[config.mk]
export PLATFORM = ihp-sg13g2
export DESIGN_NAME = mem_port_sequencer
export DESIGN_NICKNAME = d
export VERILOG_FILES = /design/src/rtl/cpu_pkg.sv /design/src/rtl/wait_timer.sv /design/src/rtl/mem_port_sequencer.sv
export SDC_FILE = /design/constraint.sdc
export NUM_CORES = 1
export LEC_CHECK = 0
export ABC_AREA = 1
export BUFFER_PORTS_ARGS = -buffer_cell sg13g2_buf_2
export CORE_UTILIZATION = 50
export DETAILED_ROUTE_END_ITERATION = 10
export GPL_TIMING_DRIVEN = 0
export PLACE_DENSITY = 0.89
export SETUP_SLACK_MARGIN = 0.2
export SLEW_MARGIN = 25
export SYNTH_ARGS = -nofsm -noshare
export SYNTH_HDL_FRONTEND = slang
export SYNTH_SLANG_ARGS = --single-unit
[constraint.sdc]
create_clock -name clock -period 1.6 [get_ports clock]
set_input_delay 0 -clock clock [delete_from_list [all_inputs] [get_ports clock]]
set_output_delay 0 -clock clock [all_outputs]
set_load 0.02 [all_outputs]
[src/rtl/cpu_pkg.sv]
// Shared definitions for the RV32 memory-port sequencer: state encoding,
// default access timeout and a small state classification helper.
package cpu_pkg;

    typedef enum logic [2:0] {
        ST_IDLE   = 3'd0,
        ST_FETCH  = 3'd1,
        ST_DECODE = 3'd2,
        ST_DATA   = 3'd3,
        ST_COMMIT = 3'd4,
        ST_ERR    = 3'd5
    } state_e;

    localparam int unsigned DEFAULT_TIMEOUT = 32'd255;

    // States in which a memory request is outstanding and the wait timer runs.
    function automatic logic is_waiting(input state_e s);
        return (s == ST_FETCH) || (s == ST_DATA);
    endfunction

endpackage

[src/rtl/wait_timer.sv]
// Clear/enable wait counter; expired_o flags the last allowed cycle of a
// memory access so the sequencer can give up at the edge the count hits TIMEOUT.
module wait_timer
    import cpu_pkg::*;
#(
    parameter int unsigned TIMEOUT = DEFAULT_TIMEOUT
) (
    input  logic clock,
    input  logic reset,
    input  logic clear_i,
    input  logic enable_i,
    output logic expired_o
);

    localparam int unsigned CW = $clog2(TIMEOUT + 1);
    localparam logic [CW-1:0] LAST = CW'(TIMEOUT - 1);

    logic [CW-1:0] count_q;
    logic [CW-1:0] count_d;

    // Next count: saturates at LAST so it can never wrap.
    always_comb begin
        count_d = count_q;
        if (clear_i) begin
            count_d = '0;
        end else if (enable_i && (count_q != LAST)) begin
            count_d = count_q + CW'(1);
        end else begin
            count_d = count_q;
        end
    end

    // Counter register.
    always_ff @(posedge clock or negedge reset) begin
        if (!reset) begin
            count_q <= '0;
        end else begin
            count_q <= count_d;
        end
    end

    assign expired_o = (count_q == LAST);

endmodule

[src/rtl/mem_port_sequencer.sv]
// Shares one req/ack memory port between instruction fetch and data access,
// then pulses cpu_en for one cycle so the core commits the instruction.
module mem_port_sequencer
    import cpu_pkg::*;
#(
    parameter int unsigned ADDR_WIDTH = 32,
    parameter int unsigned DATA_WIDTH = 32,
    parameter int unsigned TIMEOUT    = DEFAULT_TIMEOUT
) (
    input  logic                  clock,
    input  logic                  reset,
    input  logic                  start,
    input  logic [ADDR_WIDTH-1:0] pc,
    output logic [DATA_WIDTH-1:0] instr,
    input  logic                  dmem_wr,
    input  logic                  dmem_rd,
    input  logic [ADDR_WIDTH-1:0] dmem_addr,
    input  logic [DATA_WIDTH-1:0] dmem_wdata,
    output logic [DATA_WIDTH-1:0] dmem_rdata,
    output logic                  cpu_en,
    output logic                  mem_req,
    output logic                  mem_we,
    output logic [ADDR_WIDTH-1:0] mem_addr,
    output logic [DATA_WIDTH-1:0] mem_wdata,
    input  logic [DATA_WIDTH-1:0] mem_rdata,
    input  logic                  mem_ack,
    output logic                  busy,
    output logic                  err
);

    state_e                  state_q, state_d;
    logic                    mem_req_q, mem_req_d;
    logic                    mem_we_q, mem_we_d;
    logic [ADDR_WIDTH-1:0]   mem_addr_q, mem_addr_d;
    logic [DATA_WIDTH-1:0]   mem_wdata_q, mem_wdata_d;
    logic [DATA_WIDTH-1:0]   instr_q, instr_d;
    logic [DATA_WIDTH-1:0]   dmem_rdata_q, dmem_rdata_d;
    logic                    cpu_en_q, cpu_en_d;
    logic                    busy_q, busy_d;
    logic                    err_q, err_d;
    logic                    timer_expired_s;

    wait_timer #(.TIMEOUT(TIMEOUT)) u_wait_timer (
        .clock     (clock),
        .reset     (reset),
        .clear_i   (!is_waiting(state_q)),
        .enable_i  (is_waiting(state_q) && !mem_ack),
        .expired_o (timer_expired_s)
    );

    // Next-state and registered-output values; everything holds by default.
    always_comb begin
        state_d      = state_q;
        mem_req_d    = mem_req_q;
        mem_we_d     = mem_we_q;
        mem_addr_d   = mem_addr_q;
        mem_wdata_d  = mem_wdata_q;
        instr_d      = instr_q;
        dmem_rdata_d = dmem_rdata_q;
        err_d        = err_q;
        case (state_q)
            ST_IDLE: begin
                if (start) begin
                    state_d    = ST_FETCH;
                    mem_req_d  = 1'b1;
                    mem_we_d   = 1'b0;
                    mem_addr_d = pc;
                end else begin
                    state_d = ST_IDLE;
                end
            end
            ST_FETCH: begin
                if (mem_ack) begin
                    state_d   = ST_DECODE;
                    instr_d   = mem_rdata;
                    mem_req_d = 1'b0;
                end else if (timer_expired_s) begin
                    state_d   = ST_ERR;
                    mem_req_d = 1'b0;
                    err_d     = 1'b1;
                end else begin
                    state_d = ST_FETCH;
                end
            end
            ST_DECODE: begin
                // A store wins when both strobes are set, so no load data is captured.
                if (dmem_wr) begin
                    state_d     = ST_DATA;
                    mem_req_d   = 1'b1;
                    mem_we_d    = 1'b1;
                    mem_addr_d  = dmem_addr;
                    mem_wdata_d = dmem_wdata;
                end else if (dmem_rd) begin
                    state_d    = ST_DATA;
                    mem_req_d  = 1'b1;
                    mem_we_d   = 1'b0;
                    mem_addr_d = dmem_addr;
                end else begin
                    state_d = ST_COMMIT;
                end
            end
            ST_DATA: begin
                if (mem_ack) begin
                    if (!mem_we_q) begin
                        dmem_rdata_d = mem_rdata;
                    end else begin
                        dmem_rdata_d = dmem_rdata_q;
                    end
                    state_d   = ST_COMMIT;
                    mem_req_d = 1'b0;
                    mem_we_d  = 1'b0;
                end else if (timer_expired_s) begin
                    state_d   = ST_ERR;
                    mem_req_d = 1'b0;
                    mem_we_d  = 1'b0;
                    err_d     = 1'b1;
                end else begin
                    state_d = ST_DATA;
                end
            end
            ST_COMMIT: begin
                if (start) begin
                    state_d    = ST_FETCH;
                    mem_req_d  = 1'b1;
                    mem_we_d   = 1'b0;
                    mem_addr_d = pc;
                end else begin
                    state_d = ST_IDLE;
                end
            end
            ST_ERR: begin
                state_d   = ST_ERR;
                mem_req_d = 1'b0;
                mem_we_d  = 1'b0;
            end
            default: begin
                state_d   = ST_IDLE;
                mem_req_d = 1'b0;
                mem_we_d  = 1'b0;
            end
        endcase
        cpu_en_d = (state_d == ST_COMMIT);
        busy_d   = (state_d != ST_IDLE) && (state_d != ST_ERR);
    end

    // State and output registers.
    always_ff @(posedge clock or negedge reset) begin
        if (!reset) begin
            state_q      <= ST_IDLE;
            mem_req_q    <= 1'b0;
            mem_we_q     <= 1'b0;
            mem_addr_q   <= '0;
            mem_wdata_q  <= '0;
            instr_q      <= '0;
            dmem_rdata_q <= '0;
            cpu_en_q     <= 1'b0;
            busy_q       <= 1'b0;
            err_q        <= 1'b0;
        end else begin
            state_q      <= state_d;
            mem_req_q    <= mem_req_d;
            mem_we_q     <= mem_we_d;
            mem_addr_q   <= mem_addr_d;
            mem_wdata_q  <= mem_wdata_d;
            instr_q      <= instr_d;
            dmem_rdata_q <= dmem_rdata_d;
            cpu_en_q     <= cpu_en_d;
            busy_q       <= busy_d;
            err_q        <= err_d;
        end
    end

    assign instr      = instr_q;
    assign dmem_rdata = dmem_rdata_q;
    assign cpu_en     = cpu_en_q;
    assign mem_req    = mem_req_q;
    assign mem_we     = mem_we_q;
    assign mem_addr   = mem_addr_q;
    assign mem_wdata  = mem_wdata_q;
    assign busy       = busy_q;
    assign err        = err_q;

endmodule

[ihp-sg13g2_excerpts/config.mk]
# Excerpt of ihp-sg13g2/config.mk
# A value set with ?= is a default, which the design's own settings replace.
export DONT_USE_CELLS += \
sg13g2_lgcp_1 \
sg13g2_sighold \
sg13g2_slgcp_1 \
sg13g2_dfrbp_2
export IO_PLACER_V ?= Metal2
export IO_PLACER_H ?= Metal3
export CORE_MARGIN ?= 17.5
export PLACE_DENSITY ?= 0.65
export MIN_ROUTING_LAYER    ?= Metal2
export MAX_ROUTING_LAYER    ?= Metal5
[ihp-sg13g2_excerpts/tech.lef]
# Excerpt of ihp-sg13g2/lef/sg13g2_tech.lef
LAYER Metal2
  TYPE ROUTING ;
  DIRECTION VERTICAL ;
  PITCH 0.48 ;
  WIDTH 0.20 ;
END Metal2
LAYER Metal3
  TYPE ROUTING ;
  DIRECTION HORIZONTAL ;
  PITCH 0.42 ;
  WIDTH 0.20 ;
END Metal3
LAYER Metal4
  TYPE ROUTING ;
  DIRECTION VERTICAL ;
  PITCH 0.48 ;
  WIDTH 0.20 ;
END Metal4
LAYER Metal5
  TYPE ROUTING ;
  DIRECTION HORIZONTAL ;
  PITCH 0.42 ;
  WIDTH 0.20 ;
END Metal5
# Excerpt of ihp-sg13g2/lef/sg13g2_stdcell.lef
SITE CoreSite
  CLASS CORE ;
  SIZE 0.48 BY 3.78 ;
END CoreSite
[ihp-sg13g2_excerpts/setRC.tcl]
# Excerpt of ihp-sg13g2/setRC.tcl
# kohm/um and pF/um, for estimates until the routed wires are extracted.
set_layer_rc -layer Metal2 -resistance 2.53519E-03 -capacitance 1.69121E-04
set_layer_rc -layer Metal3 -resistance 1.54329E-03 -capacitance 1.82832E-04
set_layer_rc -layer Metal4 -resistance 6.31424E-04 -capacitance 1.66454E-04
set_layer_rc -layer Metal5 -resistance 6.84051E-04 -capacitance 8.57431E-05
set_wire_rc -signal -resistance 2.07259E-03 -capacitance 1.73072E-04
set_wire_rc -clock -resistance 2.48603E-03 -capacitance 1.44812E-04
[ihp-sg13g2_excerpts/cells.lib]
/* Parts of the Liberty data used for synthesis and timing (excerpt, values as in the source). It
   holds, for a selection of cell families, the type with the most instances after synthesis of run
   1. Some cells of the worst setup path after synthesis of run 1 are included. Some of that path's
   arcs have their delay table, in full. Everything else is left out. */
/* ihp-sg13g2/lib/sg13g2_stdcell_typ_1p20V_25C.lib */
library (sg13g2_stdcell_typ_1p20V_25C) {
  delay_model : table_lookup;
  capacitive_load_unit (1,pf);
  leakage_power_unit : "1pW";
  time_unit : "1ns";
  voltage_unit : "1V";
  input_threshold_pct_fall : 50;
  input_threshold_pct_rise : 50;
  nom_temperature : 25;
  nom_voltage : 1.2;
  output_threshold_pct_fall : 50;
  output_threshold_pct_rise : 50;
  slew_lower_threshold_pct_fall : 20;
  slew_lower_threshold_pct_rise : 20;
  slew_upper_threshold_pct_fall : 80;
  slew_upper_threshold_pct_rise : 80;
  operating_conditions (sg13g2_stdcell_typ_1p20V_25C) {
    process : 1;
    temperature : 25;
    voltage : 1.2;
  }
  lu_table_template (TIMING_DELAY_7x7ds1) {
    variable_1 : input_net_transition;
    variable_2 : total_output_net_capacitance;
  }
  cell (sg13g2_a21oi_1) {
    area : 9.072;
    cell_leakage_power : 114.477;
    pin (Y) {
      direction : "output";
      function : "!((A1*A2)+B1)";
    }
    pin (A1) {
      direction : "input";
      capacitance : 0.00301392;
      rise_capacitance : 0.00298592;
      fall_capacitance : 0.00304192;
    }
    pin (A2) {
      direction : "input";
      capacitance : 0.00304949;
      rise_capacitance : 0.00309582;
      fall_capacitance : 0.00300316;
    }
    pin (B1) {
      direction : "input";
      capacitance : 0.00287829;
      rise_capacitance : 0.0029488;
      fall_capacitance : 0.00280779;
    }
  }
  cell (sg13g2_dfrbpq_1) {
    area : 48.9888;
    cell_leakage_power : 510.516;
    pin (Q) {
      direction : "output";
      function : "IQ";
      timing () {
        related_pin : "CLK";
        timing_sense : non_unate;
        timing_type : rising_edge;
        cell_rise (TIMING_DELAY_7x7ds1) {
          index_1 ("0.0186, 0.0966, 0.174, 0.3294, 0.6408, 1.263, 2.5074");
          index_2 ("0.001, 0.0234, 0.039, 0.0648, 0.108, 0.18, 0.3");
          values ( \
            "0.156312, 0.221556, 0.264872, 0.336742, 0.456284, 0.655461, 0.98727", \
            "0.193883, 0.259702, 0.303134, 0.374646, 0.494267, 0.693571, 1.02603", \
            "0.219552, 0.28525, 0.328671, 0.400172, 0.519756, 0.718981, 1.05283", \
            "0.258003, 0.323679, 0.367198, 0.438686, 0.558207, 0.75734, 1.0894", \
            "0.313349, 0.378983, 0.422406, 0.494019, 0.613563, 0.812697, 1.14462", \
            "0.389671, 0.455303, 0.498808, 0.570266, 0.689911, 0.889149, 1.22102", \
            "0.492522, 0.55849, 0.601935, 0.673454, 0.793027, 0.992345, 1.32417" \
          );
        }
      }
    }
    pin (CLK) {
      direction : "input";
      capacitance : 0.00276968;
      rise_capacitance : 0.00296935;
      fall_capacitance : 0.00253673;
    }
    pin (D) {
      direction : "input";
      capacitance : 0.00141962;
      rise_capacitance : 0.00140953;
      fall_capacitance : 0.00142972;
    }
    pin (RESET_B) {
      direction : "input";
      capacitance : 0.00508666;
      rise_capacitance : 0.00509659;
      fall_capacitance : 0.00507838;
    }
    ff (IQ,IQN) {
      clear : "RESET_B'";
      clocked_on : "CLK";
      next_state : "D";
    }
  }
  cell (sg13g2_nor2_1) {
    area : 7.2576;
    cell_leakage_power : 82.9235;
    pin (Y) {
      direction : "output";
      function : "!(A+B)";
      timing () {
        related_pin : "B";
        timing_sense : negative_unate;
        timing_type : combinational;
        cell_rise (TIMING_DELAY_7x7ds1) {
          index_1 ("0.0186, 0.0966, 0.174, 0.3294, 0.6408, 1.263, 2.5074");
          index_2 ("0.001, 0.0234, 0.039, 0.0648, 0.108, 0.18, 0.3");
          values ( \
            "0.0354437, 0.167884, 0.257977, 0.406183, 0.654438, 1.06774, 1.75696", \
            "0.0583183, 0.203188, 0.293381, 0.442158, 0.690831, 1.10461, 1.79402", \
            "0.0706742, 0.236449, 0.327929, 0.476635, 0.725244, 1.14, 1.82824", \
            "0.0875366, 0.294866, 0.395804, 0.54924, 0.798443, 1.21217, 1.90141", \
            "0.110238, 0.382659, 0.507416, 0.682432, 0.944948, 1.36212, 2.05097", \
            "0.139966, 0.503209, 0.664244, 0.885028, 1.19355, 1.64636, 2.34522", \
            "0.178398, 0.659607, 0.878351, 1.16965, 1.5666, 2.11326, 2.89652" \
          );
        }
      }
    }
    pin (A) {
      direction : "input";
      capacitance : 0.00304068;
      rise_capacitance : 0.00301218;
      fall_capacitance : 0.00306918;
    }
    pin (B) {
      direction : "input";
      capacitance : 0.00291906;
      rise_capacitance : 0.00299277;
      fall_capacitance : 0.00284534;
    }
  }
}
; Word level (Yosys, flattened, before mapping)
; Cells that the tools add are included.
[totals]
wordCells = 70
register_bits = 144
output_inout_bits = 133
inputBits = 134
[op_classes]
eq_ne = 14
muxes = 24
add_sub_neg = 1
bitwise = 3
reduce_logical = 17
[ops]
columns = cell, count
row1 = $mux W32, 3
row2 = $pmux W32 S2, 1
row3 = $mux W3, 6
row4 = $mux W8, 2
row5 = $pmux W3 S5, 1
row6 = $reduce_and A3 Y1, 4
row7 = $eq A3 B3 Y1 const B, 3
row8 = $mux W1, 9
row9 = $ne A3 B3 Y1 const B, 3
row10 = $add A8 B1 Y8 const B, 1
row11 = $eq A8 B8 Y1 const B, 1
row12 = $ne A8 B8 Y1 const B, 1
row13 = $eq A3 B2 Y1 const B, 2
row14 = $ne A2 B1 Y1 const B, 2
row15 = $pmux W1 S4, 1
row16 = $reduce_and A2 Y1, 2
row17 = $reduce_and A4 Y1, 1
row18 = $reduce_or A2 Y1, 2
row19 = $eq A3 B1 Y1 const B, 1
row20 = $logic_and A1 B1 Y1, 3
row21 = $logic_not A3 Y1, 1
row22 = $ne A3 B1 Y1 const B, 1
row23 = $not A1 Y1, 3
row24 = $pmux W1 S3, 1
row25 = other kinds (4), 4

; Depth between registers and ports, before layout
; Gate-level depths: netlist of run 1.
[depth]
ltp_word = 6
mapped_depth = 10
depth_no_buf = 9

; Cells and area by module
; Synthesis of run 1 repeated with hierarchy kept, for this count alone.
[hier_totals]
hier_cells = 641
hier_area_um2 = 11517.8
[modules_own_cells]
columns = mod, seq_area_each_um2, cells_each, n_inst, area_each_um2
row1 = mem_port_sequencer, 6662.5, 577, 1, 10661.4
row2 = wait_timer, 391.9, 64, 1, 856.4

; Worst setup path after synthesis of run 1
; OpenSTA, ideal clock, no wires.
[synth_path]
path_kind = register -> register
start = register state_q[0]
end = register dmem_rdata_q[10], in the netlist dmem_rdata[10]
setup_slack_ns = 0.578
t_arrival_ns = 0.899
path_stages_with_launch = 11
period_less_slack_ns = 1.022
n_path_buf = 2
t_required_ns = 1.477
setup_ns = 0.123
cell_sequence = dfrbpq_1 > inv_1 > nor2_1 > inv_1 > nor2_1 > inv_1 > nor3_2 > buf_4 > buf_4 > nor2_1 > a21oi_1
[synth_between]
elab_chain_cells = 2
[synth_rtl]
columns = element, line
row1 = "start, declared", mem_port_sequencer.sv:31  ; state_e state_q, state_d;
row2 = "start signal, assigned", mem_port_sequencer.sv:160  ; state_q <= state_d;
row3 = $eq A3 B2 Y1, mem_port_sequencer.sv:61  ; case (state_q)
row4 = $reduce_and A3 Y1 (no line), --
row5 = "end signal, assigned", mem_port_sequencer.sv:166  ; dmem_rdata_q <= dmem_rdata_d;
row6 = "end, declared", mem_port_sequencer.sv:37  ; logic [DATA_WIDTH-1:0] dmem_rdata_q, dmem_rdata_d;
; No other way between the ends.
; A chain may end at the register's enable or synchronous reset.

; Final worst setup path of run 1
[layout_path]
start = register state_q[1]
end = register mem_wdata_q[12], in the netlist mem_wdata[12]
[layout_between]
elab_chain_cells = 2
[layout_rtl]
columns = element, line
row1 = $eq A3 B2 Y1, mem_port_sequencer.sv:61
row2 = $reduce_and A2 Y1 (no line), --
row3 = "end signal, assigned", mem_port_sequencer.sv:164  ; mem_wdata_q <= mem_wdata_d;
row4 = "end, declared", mem_port_sequencer.sv:35  ; logic [DATA_WIDTH-1:0] mem_wdata_q, mem_wdata_d;
; No other way between the ends.

; Cells and area after synthesis of run 1, for the excerpt's cell types
[synth_cell_usage]
columns = lib_cell, count, total_area_um2
row1 = dfrbpq_1, 144, 7054.4
row2 = nor2_1, 115, 834.6
row3 = a21oi_1, 103, 934.4
row4 = other types (15), 234, 2251.7
row5 = total, 596, 11075.1

; Worst setup path after synthesis of run 1, arc by arc
; OpenSTA, ideal clock, no wires.
[synth_launch]
path_kind = register -> register
launch_clk_at_ns = 0.0000
[synth_arcs]
columns = lib_cell, arc, edges, input_slew_ns, fanout, load_cap_pF, cell_delay_ns
row1 = dfrbpq_1, CLK to Q, rise to rise, 0.0000, 5, 0.0178, 0.1961
row2 = inv_1, A to Y, rise to fall, 0.0815, 1, 0.0028, 0.0419
row3 = nor2_1, B to Y, fall to rise, 0.0275, 2, 0.0052, 0.0632
row4 = inv_1, A to Y, rise to fall, 0.0652, 4, 0.0118, 0.0643
row5 = nor2_1, B to Y, fall to rise, 0.0500, 2, 0.0060, 0.0754
row6 = inv_1, A to Y, rise to fall, 0.0730, 2, 0.0085, 0.0572
row7 = nor3_2, C to Y, fall to rise, 0.0420, 1, 0.0039, 0.0663
row8 = buf_4, A to X, rise to rise, 0.0682, 10, 0.0412, 0.1305
row9 = buf_4, A to X, rise to rise, 0.0587, 10, 0.0299, 0.1161
row10 = nor2_1, B to Y, rise to fall, 0.0479, 1, 0.0028, 0.0349
row11 = a21oi_1, B1 to Y, fall to rise, 0.0360, 1, 0.0014, 0.0528
[synth_capture]
t_arrival_ns = 0.8987
t_required_ns = 1.4770
setup_slack_ns = 0.5783

==> results of run 1 <==
[metal layers]
| metal | up-vias | GRT usage, % | wire, um |
|---|---|---|---|
| Metal4 | 6 | 0.866 | 3370 |
| Metal2 | 3258 | 38.6 | 19200 |
| Metal1 | 3094 | - | - |
| Metal3 | 467 | 18.8 | 14000 |
| Metal5 | - | 0 | 22 |
[cells in the final DEF, fill, tap and decap left out, drive strengths merged]
| cell | count |
|---|---|
| o21ai | 37 |
| nand2b | 39 |
| nand3 | 6 |
| nor2 | 115 |
| dfrbpq | 144 |
| dlygate4sd3 | 131 |
| a21oi | 103 |
| mux2 | 32 |
| nor3 | 6 |
| buf | 412 |
| nor2b | 3 |
| nand4 | 1 |
| inv | 68 |
| nand2 | 25 |
[registers in the layout, indices dropped and copies added (netlist names)]
register / count
dmem_rdata: 32
instr: 32
mem_addr: 32
mem_wdata: 32
u_wait_timer.count_q: 8
state_q: 3
busy: 1
cpu_en: 1
err: 1
mem_req: 1
mem_we: 1
[how the worst min path moves through the flow]
stage,start,endpoint,slack (ps),cells after the start
floorplan,reset,busy,100,0
global placement,mem_rdata[20],dmem_rdata[20],180,3
detailed placement,mem_rdata[3],dmem_rdata[3],180,3
CTS,start,state_q[0],30,5
global route,dmem_wr,mem_wdata[18],30,4
finish,dmem_wr,mem_wdata[18],40,4
[worst min-delay path, stage by stage]
cell and delay, ps:
buf_2 70, nand2_1 60, buf_4 110, mux2_1 100
[timing repair]
item	in CTS	in global routing
endpoints found under the setup margin	82	108
setup buffers	4	3
endpoints found under the hold margin	134	0
pin swaps	1	5
gates resized for setup	16	44
hold buffers	131	0
[final cells by class]
class | count | area (um^2) | area share, %
buffer | 33 | 363 | 2.03
clock buffer | 49 | 1500 | 8.41
clock inverter | 16 | 87.1 | 0.487
inverter | 52 | 290 | 1.62
multi-input combinational | 367 | 3430 | 19.2
sequential | 144 | 7060 | 39.5
timing repair buffer | 461 | 5150 | 28.8
[stage by stage]
stage / std cells / TNS (ps) / cell area [um^2]
3_3_place_gp: 862 / -43190 / 13500
6_report: 1122 / 0 / 17900
3_5_place_dp: 919 / 0 / 13900
2_1_floorplan: 596 / 0 / 11100
5_1_grt: 1122 / 0 / 17900
4_1_cts: 1119 / 0 / 17700
[report_power, final]
| part | switching, mW | internal, mW |
|---|---|---|
| logic | 3.25 | 2.28 |
| registers | 0.666 | 7.16 |
| clock network | 1.35 | 2.99 |
[kinds of logic (layout without fill, tap and decap cells)]
| group | Yosys count | in the layout | synth area share [%] |
|---|---|---|---|
| AO/OA/AOI/OAI | 140 | 140 | 11.5 |
| buffers and inverters | 85 | 611 | 5.77 |
| multiplexers | 32 | 32 | 5.24 |
| flip-flops | 144 | 144 | 63.7 |
| AND/OR/NAND/NOR | 195 | 195 | 13.8 |
==> run metrics, run 1 <==
status finished, violations left; failing checks max-fanout violations; initial antenna violation count 0; area leader, netlist dfrbpq_1; Final Hold Viols 0; WL final 36.6 mm; Tmin final 1430 ps; CP max FO 8; synth cell count leaders dfrbpq_1, nor2_1, a21oi_1; worst r2r src state_q[1]; Avg WL per Cell 32.7 um; Rows 39; PwrDens 990 nW/um^2; largest net degree at the start of global routing 17; # clock sinks 144; CTS tree done; Total GRT Usage 14.0%; Routed Antenna Nets 0; Required @ worst endpoint 1840 ps; DRT Pass-1 Iters 5; Ys Warns 1; Layout area overhead 61.5%; top-area cell type share of the netlist area 63.7%; core area 21900 um^2; Worst-Margin Slew 263 ps; proportion of layout cells with a drive suffix above 1 34.4%; VDD IR max 0.00905 V; Post-DP HPWL 21.6 mm; Seq/Total Area, Yosys 63.7%; max_slew headroom 89.5%; Antenna diodes 0; n_taps 0; I/O pin total 267; post-synthesis cell type count 18; # nets final 1242; CP max stage delay 230 ps; Startpoint Class flip-flop; number of H-tree levels 5; Top FF cell, synth dfrbpq_1; Die Y-Extent 184 um; clk slew on worst S/H paths 30 ps; WP buf/inv 6; f_max 0.697 GHz; post-layout util 81.8%; DR vias 6825; CTS buffer count 49; final setup fails 0; Die X 184 um; Layout fillers 691; Top Family by Delay on Critical Path buffers and inverters; worst hold path type in2reg; R2R Path End mem_wdata[12]; Static Leak 457 nW; Worst-Skew Late Latency 370 ps; setup slack at placement 16.7 ps; drt via density 6.08; highest-delay cell along the critical path dfrbpq_1; CP Capture Type flip-flop; crit-path cells inv_2, nor3_2, buf_1, buf_1, nand2_1, buf_4, buf_2, buf_4, mux2_1; Mapped Avg Cell Area 18.6 um^2; Reg2Reg Depth 9; top-count cell post-synth dfrbpq_1; Mapped Area 11100 um^2; drt initial violations 616; Max-cap violations 0; hold slack 38.9 ps; dominant cells by area after synthesis dfrbpq_1, a21oi_1, nor2_1; net count after synthesis 730; Initial Util 50.7%; Layout Skew 8.89 ps; Tcrit/Tclk final 89.7%; RSZ-0062 raised after global routing true; Die ar. 33800 um^2; Synth Instances 596; Yosys reg bits 144; Remaining Overflow, GRT 0; pins over their fanout limit 1; Slew Limit Fails 0; Critical path origin state_q[1]; vias in the first global route 6642; first-pass GRT wire length 52.5 mm; routability congestion estimate 0.593; Total Power 17.7 mW; Worst R2R Setup Slack 170 ps; Critical Path Stages 9; number of remaining DRC errors 0; Setup WS post-layout 165 ps; clock root buffer buf_8; Critical Path End mem_wdata[12]; Longest Clk Path Bufs 3; Port Buffers 266; CP arrival 1670 ps; Setup CP Type reg2reg
Power figures use the tool's default switching activity.
==> run 2, diff against run 1 <==
CTS_CLUSTER_DIAMETER = 30   (was not set)
SETUP_SLACK_MARGIN = 0.15   (was 0.2)
==> run 2 against run 1 <==
Compared with the run above:
- the run still ends with max-fanout violations unresolved
- wire length down 1.0%
- worst hold slack better by 17 ps
- power down 0.16%
- first-iteration DRC count down 12%
- sequential share of layout area up 0.11 points
- register-to-register slack about the same
- clock skew down 1.9 ps
- die area unchanged
- critical path depth up 1
- critical endpoint is now mem_addr[5]
==> run metrics, run 2 (synthesis results as in run 1) <==
CTS tree done; fin area 17800 um^2; Worst-Margin Slew 247 ps; drt via density 6.06; Total GRT Usage 13.9%; DRT Pass-1 Iters 5; drt initial violations 543; highest-delay cell along the critical path dfrbpq_2; Antenna diodes 0; CTS buffer count 49; worst hold path type in2reg; Die X 184 um; most used cell along the critical path buf_4; PwrDens 990 nW/um^2; Tmin final 1440 ps; RSZ-0062 raised after global routing true; Avg WL per Cell 32.3 um; Layout area overhead 61.1%; Die ar. 33800 um^2; WL Metal4 3.25 mm; Die Y-Extent 184 um; max_slew headroom 90.1%; number of H-tree levels 5; Setup CP Type reg2reg; number of remaining DRC errors 0; setup slack at placement 16.7 ps; Post-DP HPWL 21.6 mm; vias in the first global route 6593; Remaining Overflow, GRT 0; Initial Util 50.7%; Top Layer Used Metal5; clk slew on worst S/H paths 30 ps; Critical path origin state_q[2]; n_taps 0; # clock sinks 144; CP max FO 8; dpl cell area 13900 um^2; Final Hold Viols 0; non-filler instance count after layout 1123; WP buf/inv 5; Worst-Skew Late Latency 360 ps; commonest cells after routing, fill and taps aside buf_2, dfrbpq_1, dlygate4sd3_1, nor2_1, a21oi_1; Longest Clk Path Bufs 3; failing checks max-fanout violations; VDD IR max 0.00874 V; worst r2r src state_q[2]; Max-cap violations 0; Metal3 WL 13.9 mm; status finished, violations left; I/O pin total 267; final setup fails 0; pins over their fanout limit 1; Tcrit/Tclk final 90.1%; routability congestion estimate 0.593; Rows 39; WL final 36.3 mm; Setup WS post-layout 158 ps; min-delay src dmem_wr; Static Leak 460 nW; clock root buffer buf_8; post-layout util 81.6%; f_max 0.693 GHz; # nets final 1243; Metal2 Wirelength 19.1 mm; DR vias 6807; CP max stage delay 220 ps; setup TNS 0 ps; largest net degree at the start of global routing 17; first-pass GRT wire length 52.2 mm; Slew Limit Fails 0; Routed Antenna Nets 0; most common cell after layout, fill and taps aside buf_2; Startpoint Class flip-flop; Top Family by Delay on Critical Path buffers and inverters; initial antenna violation count 0; CP Capture Type flip-flop; CP arrival 1670 ps; crit-path cells nor3_2, buf_1, nand2_2, o21ai_1, a21oi_2, buf_4, buf_4, buf_4, buf_2, a21oi_1; Layout Skew 7.02 ps; proportion of layout cells with a drive suffix above 1 33.9%; Required @ worst endpoint 1830 ps; placed cells 919; Port Buffers 266; core area 21900 um^2
run 2: per-stage QoR:
stage | power, mW | hold slack, ps
finish | 17.7 | 55.5
global route | 18.3 | 47.4
CTS | 17.1 | 28.3
detailed placement | 12.5 | 184
global placement | 12.2 | 178
floorplan | 10.3 | 97.0
run 2: final cells by class:
cell class	instances	area [um^2]
plain buffers	33	356
clock buffers	49	1500
clock inverters	16	87.1
fillers	690	4030
inverters	52	288
multi-input cells	367	3430
flip-flops and latches	144	7060
repair buffers	462	5120
run 2: layer usage:
| metal | vias to the layer above | GRT usage [%] |
|---|---|---|
| Metal4 | 2 | 1.47 |
| Metal3 | 434 | 18.6 |
| Metal1 | 3099 | - |
| Metal2 | 3272 | 37.8 |
| Metal5 | - | 0 |
run 2: path summary, 6_finish.rpt:
path                            endpoint  slack, ps  depth (start not counted)
max                          mem_addr[5]        160                         10
min                        mem_wdata[18]         60                          4
max reg2reg                  mem_addr[5]        160                         10
min reg2reg                          err        300                          2
max in group asynchronous   mem_addr[23]        850                          5
min in group asynchronous       instr[4]        120                          3
run 2: worst register-to-register path, stage delays in order (launching register included):
cell	delay, ps
dfrbpq_2	220
nor3_2	180
buf_1	120
nand2_2	60
o21ai_1	90
a21oi_2	90
buf_4	100
buf_4	90
buf_4	90
buf_2	140
a21oi_1	120
run 2: repair_timing:
item | in CTS | in global routing
gates resized for setup | 11 | 38
gates cloned | 0 | 0
hold buffers | 131 | 0
endpoints found under the setup margin | 73 | 109
pin swaps | 1 | 1
setup buffers | 4 | 4
endpoints found under the hold margin | 134 | 0
run 2: power breakdown:
part | internal, mW | switching, mW | total, mW
combinational | 2.27 | 3.24 | 5.51
clock | 2.99 | 1.35 | 4.34
sequential | 7.16 | 0.658 | 7.82
total | 12.4 | 5.25 | 17.7
==> run 3, diff against run 2 <==
REMOVE_ABC_BUFFERS = 1   (was not set)
==> run 3 against run 2 <==
Compared with the run above:
- the run still ends with max-fanout violations unresolved
- worst hold slack got worse by 26 ps
- register-to-register slack about the same
- maximum frequency about the same
- final area decreased by 0.29%
- largest power group unchanged
==> run metrics, run 3 (synthesis results as in run 1) <==
status finished, violations left; failing checks max-fanout violations; hold path depth 5; Static Leak 472 nW; Total Power 17.8 mW; Required @ worst endpoint 1840 ps; Metal3 WL 14.9 mm; Post-DP HPWL 21.2 mm; max_slew headroom 89.0%; WL final 37.8 mm; PwrDens 1000 nW/um^2; Layout area overhead 60.6%; Die ar. 33800 um^2; non-filler instance count after layout 1112; Die Y-Extent 184 um; fin area 17800 um^2; Remaining Overflow, GRT 0; clk slew on worst S/H paths 30 ps; Metal2 Wirelength 19.8 mm; Setup CP Type reg2reg; Tmin final 1440 ps; CTS buffer count 49; drt initial violations 593; number of remaining DRC errors 0; Worst-Margin Slew 276 ps; Tcrit/Tclk final 90.1%; # clock sinks 144; number of H-tree levels 5; clock root buffer buf_8; Slew Limit Fails 0; WL Metal4 3.05 mm; pins over their fanout limit 1; Port Buffers 266; f_max 0.694 GHz; vias in the first global route 6642; Longest Clk Path Bufs 3; Avg WL per Cell 34.0 um; DR vias 6803; Initial Util 50.7%; Max-cap violations 0; worst hold path type in2reg; # nets final 1232; proportion of layout cells with a drive suffix above 1 33.1%; VDD IR max 0.00969 V; CP max FO 8; Total GRT Usage 14.7%; most common cell after layout, fill and taps aside buf_2; Worst-Skew Late Latency 370 ps; drt via density 6.12; placed cells 908; CP Capture Type flip-flop; Layout fillers 657; Layout Skew 8.95 ps; DRT Pass-1 Iters 4; Routed Antenna Nets 0; RSZ-0062 raised after global routing true; routability congestion estimate 0.607; Startpoint Class flip-flop; core area 21900 um^2; dpl cell area 13700 um^2; Reg2Reg Depth 9; CP arrival 1680 ps; Final Hold Viols 0; CTS tree done; Die X 184 um; final setup fails 0; commonest cells after routing, fill and taps aside buf_2, dfrbpq_1, dlygate4sd3_1, nor2_1, a21oi_1; n_taps 0; initial antenna violation count 0; first-pass GRT wire length 54.7 mm; I/O pin total 267; Rows 39; Antenna diodes 0; largest net degree at the start of global routing 17
==> run 3: final cells by class <==
| cell class | instances | area (um^2) | area share (%) |
|---|---|---|---|
| Sequential cell | 144 | 7060 | 39.7 |
| Timing Repair Buffer | 484 | 5410 | 30.4 |
| Multi-Input combinational cell | 367 | 3440 | 19.3 |
| Clock inverter | 16 | 87.1 | 0.490 |
| Clock buffer | 49 | 1500 | 8.46 |
| Inverter | 52 | 287 | 1.61 |
==> run 3: path summary, 6_finish.rpt <==
| kind | startpoint | endpoint | slack [ps] |
|---|---|---|---|
| max in group asynchronous | reset | mem_addr[11] | 630 |
| min in group asynchronous | reset | dmem_rdata[17] | 120 |
| min | start | state_q[0] | 30 |
| max | state_q[1] | mem_addr[31] | 160 |
| max reg2reg | state_q[1] | mem_addr[31] | 160 |
| min reg2reg | mem_addr[3] | mem_addr[3] | 300 |
==> run 3: repair_timing <==
item | CTS | global route
setup buffers | 3 | 4
endpoints found under the setup margin | 85 | 76
pin swaps | 2 | 3
hold endpoints to repair | 134 | 4
resized for setup | 35 | 38
hold buffers | 132 | 1
==> run 3: power breakdown <==
part | switching (mW) | internal (mW) | total [mW]
Combinational | 3.28 | 2.34 | 5.63
Sequential | 0.689 | 7.16 | 7.85
Clock | 1.37 | 2.99 | 4.37
==> run 3: worst max-delay path, cell delays in order, from the launching register on <==
cell and delay, ps:
dfrbpq_1 200, inv_2 60, nor3_2 110, buf_8 110, buf_2 130, buf_2 120, nand2b_1 70, o21ai_1 50
dlygate4sd3_1 410, a21oi_1 70
==> run 3: through the flow <==
step / setup TNS [ps] / util [%] / setup WS, ps / hold WS (ps)
after global placement: -298850 / 60.1 / -2300 / 181
after floorplan: -141940 / - / -1460 / 97.0
after CTS: 0 / 80.5 / 146 / 12.6
final: 0 / 81.3 / 159 / 29.3
after global routing: 0 / 81.3 / 105 / 24.9
after detailed placement: -12520 / 62.7 / -538 / 183
==> run 3: routing by layer <==
metal	vias to the layer above	GRT usage, %	share of wire, %
Metal3	404	19.8	40
Metal4	2	1.81	8.1
Metal2	3312	39.6	52
Metal5	-	0	0.029
Metal1	3085	-	-
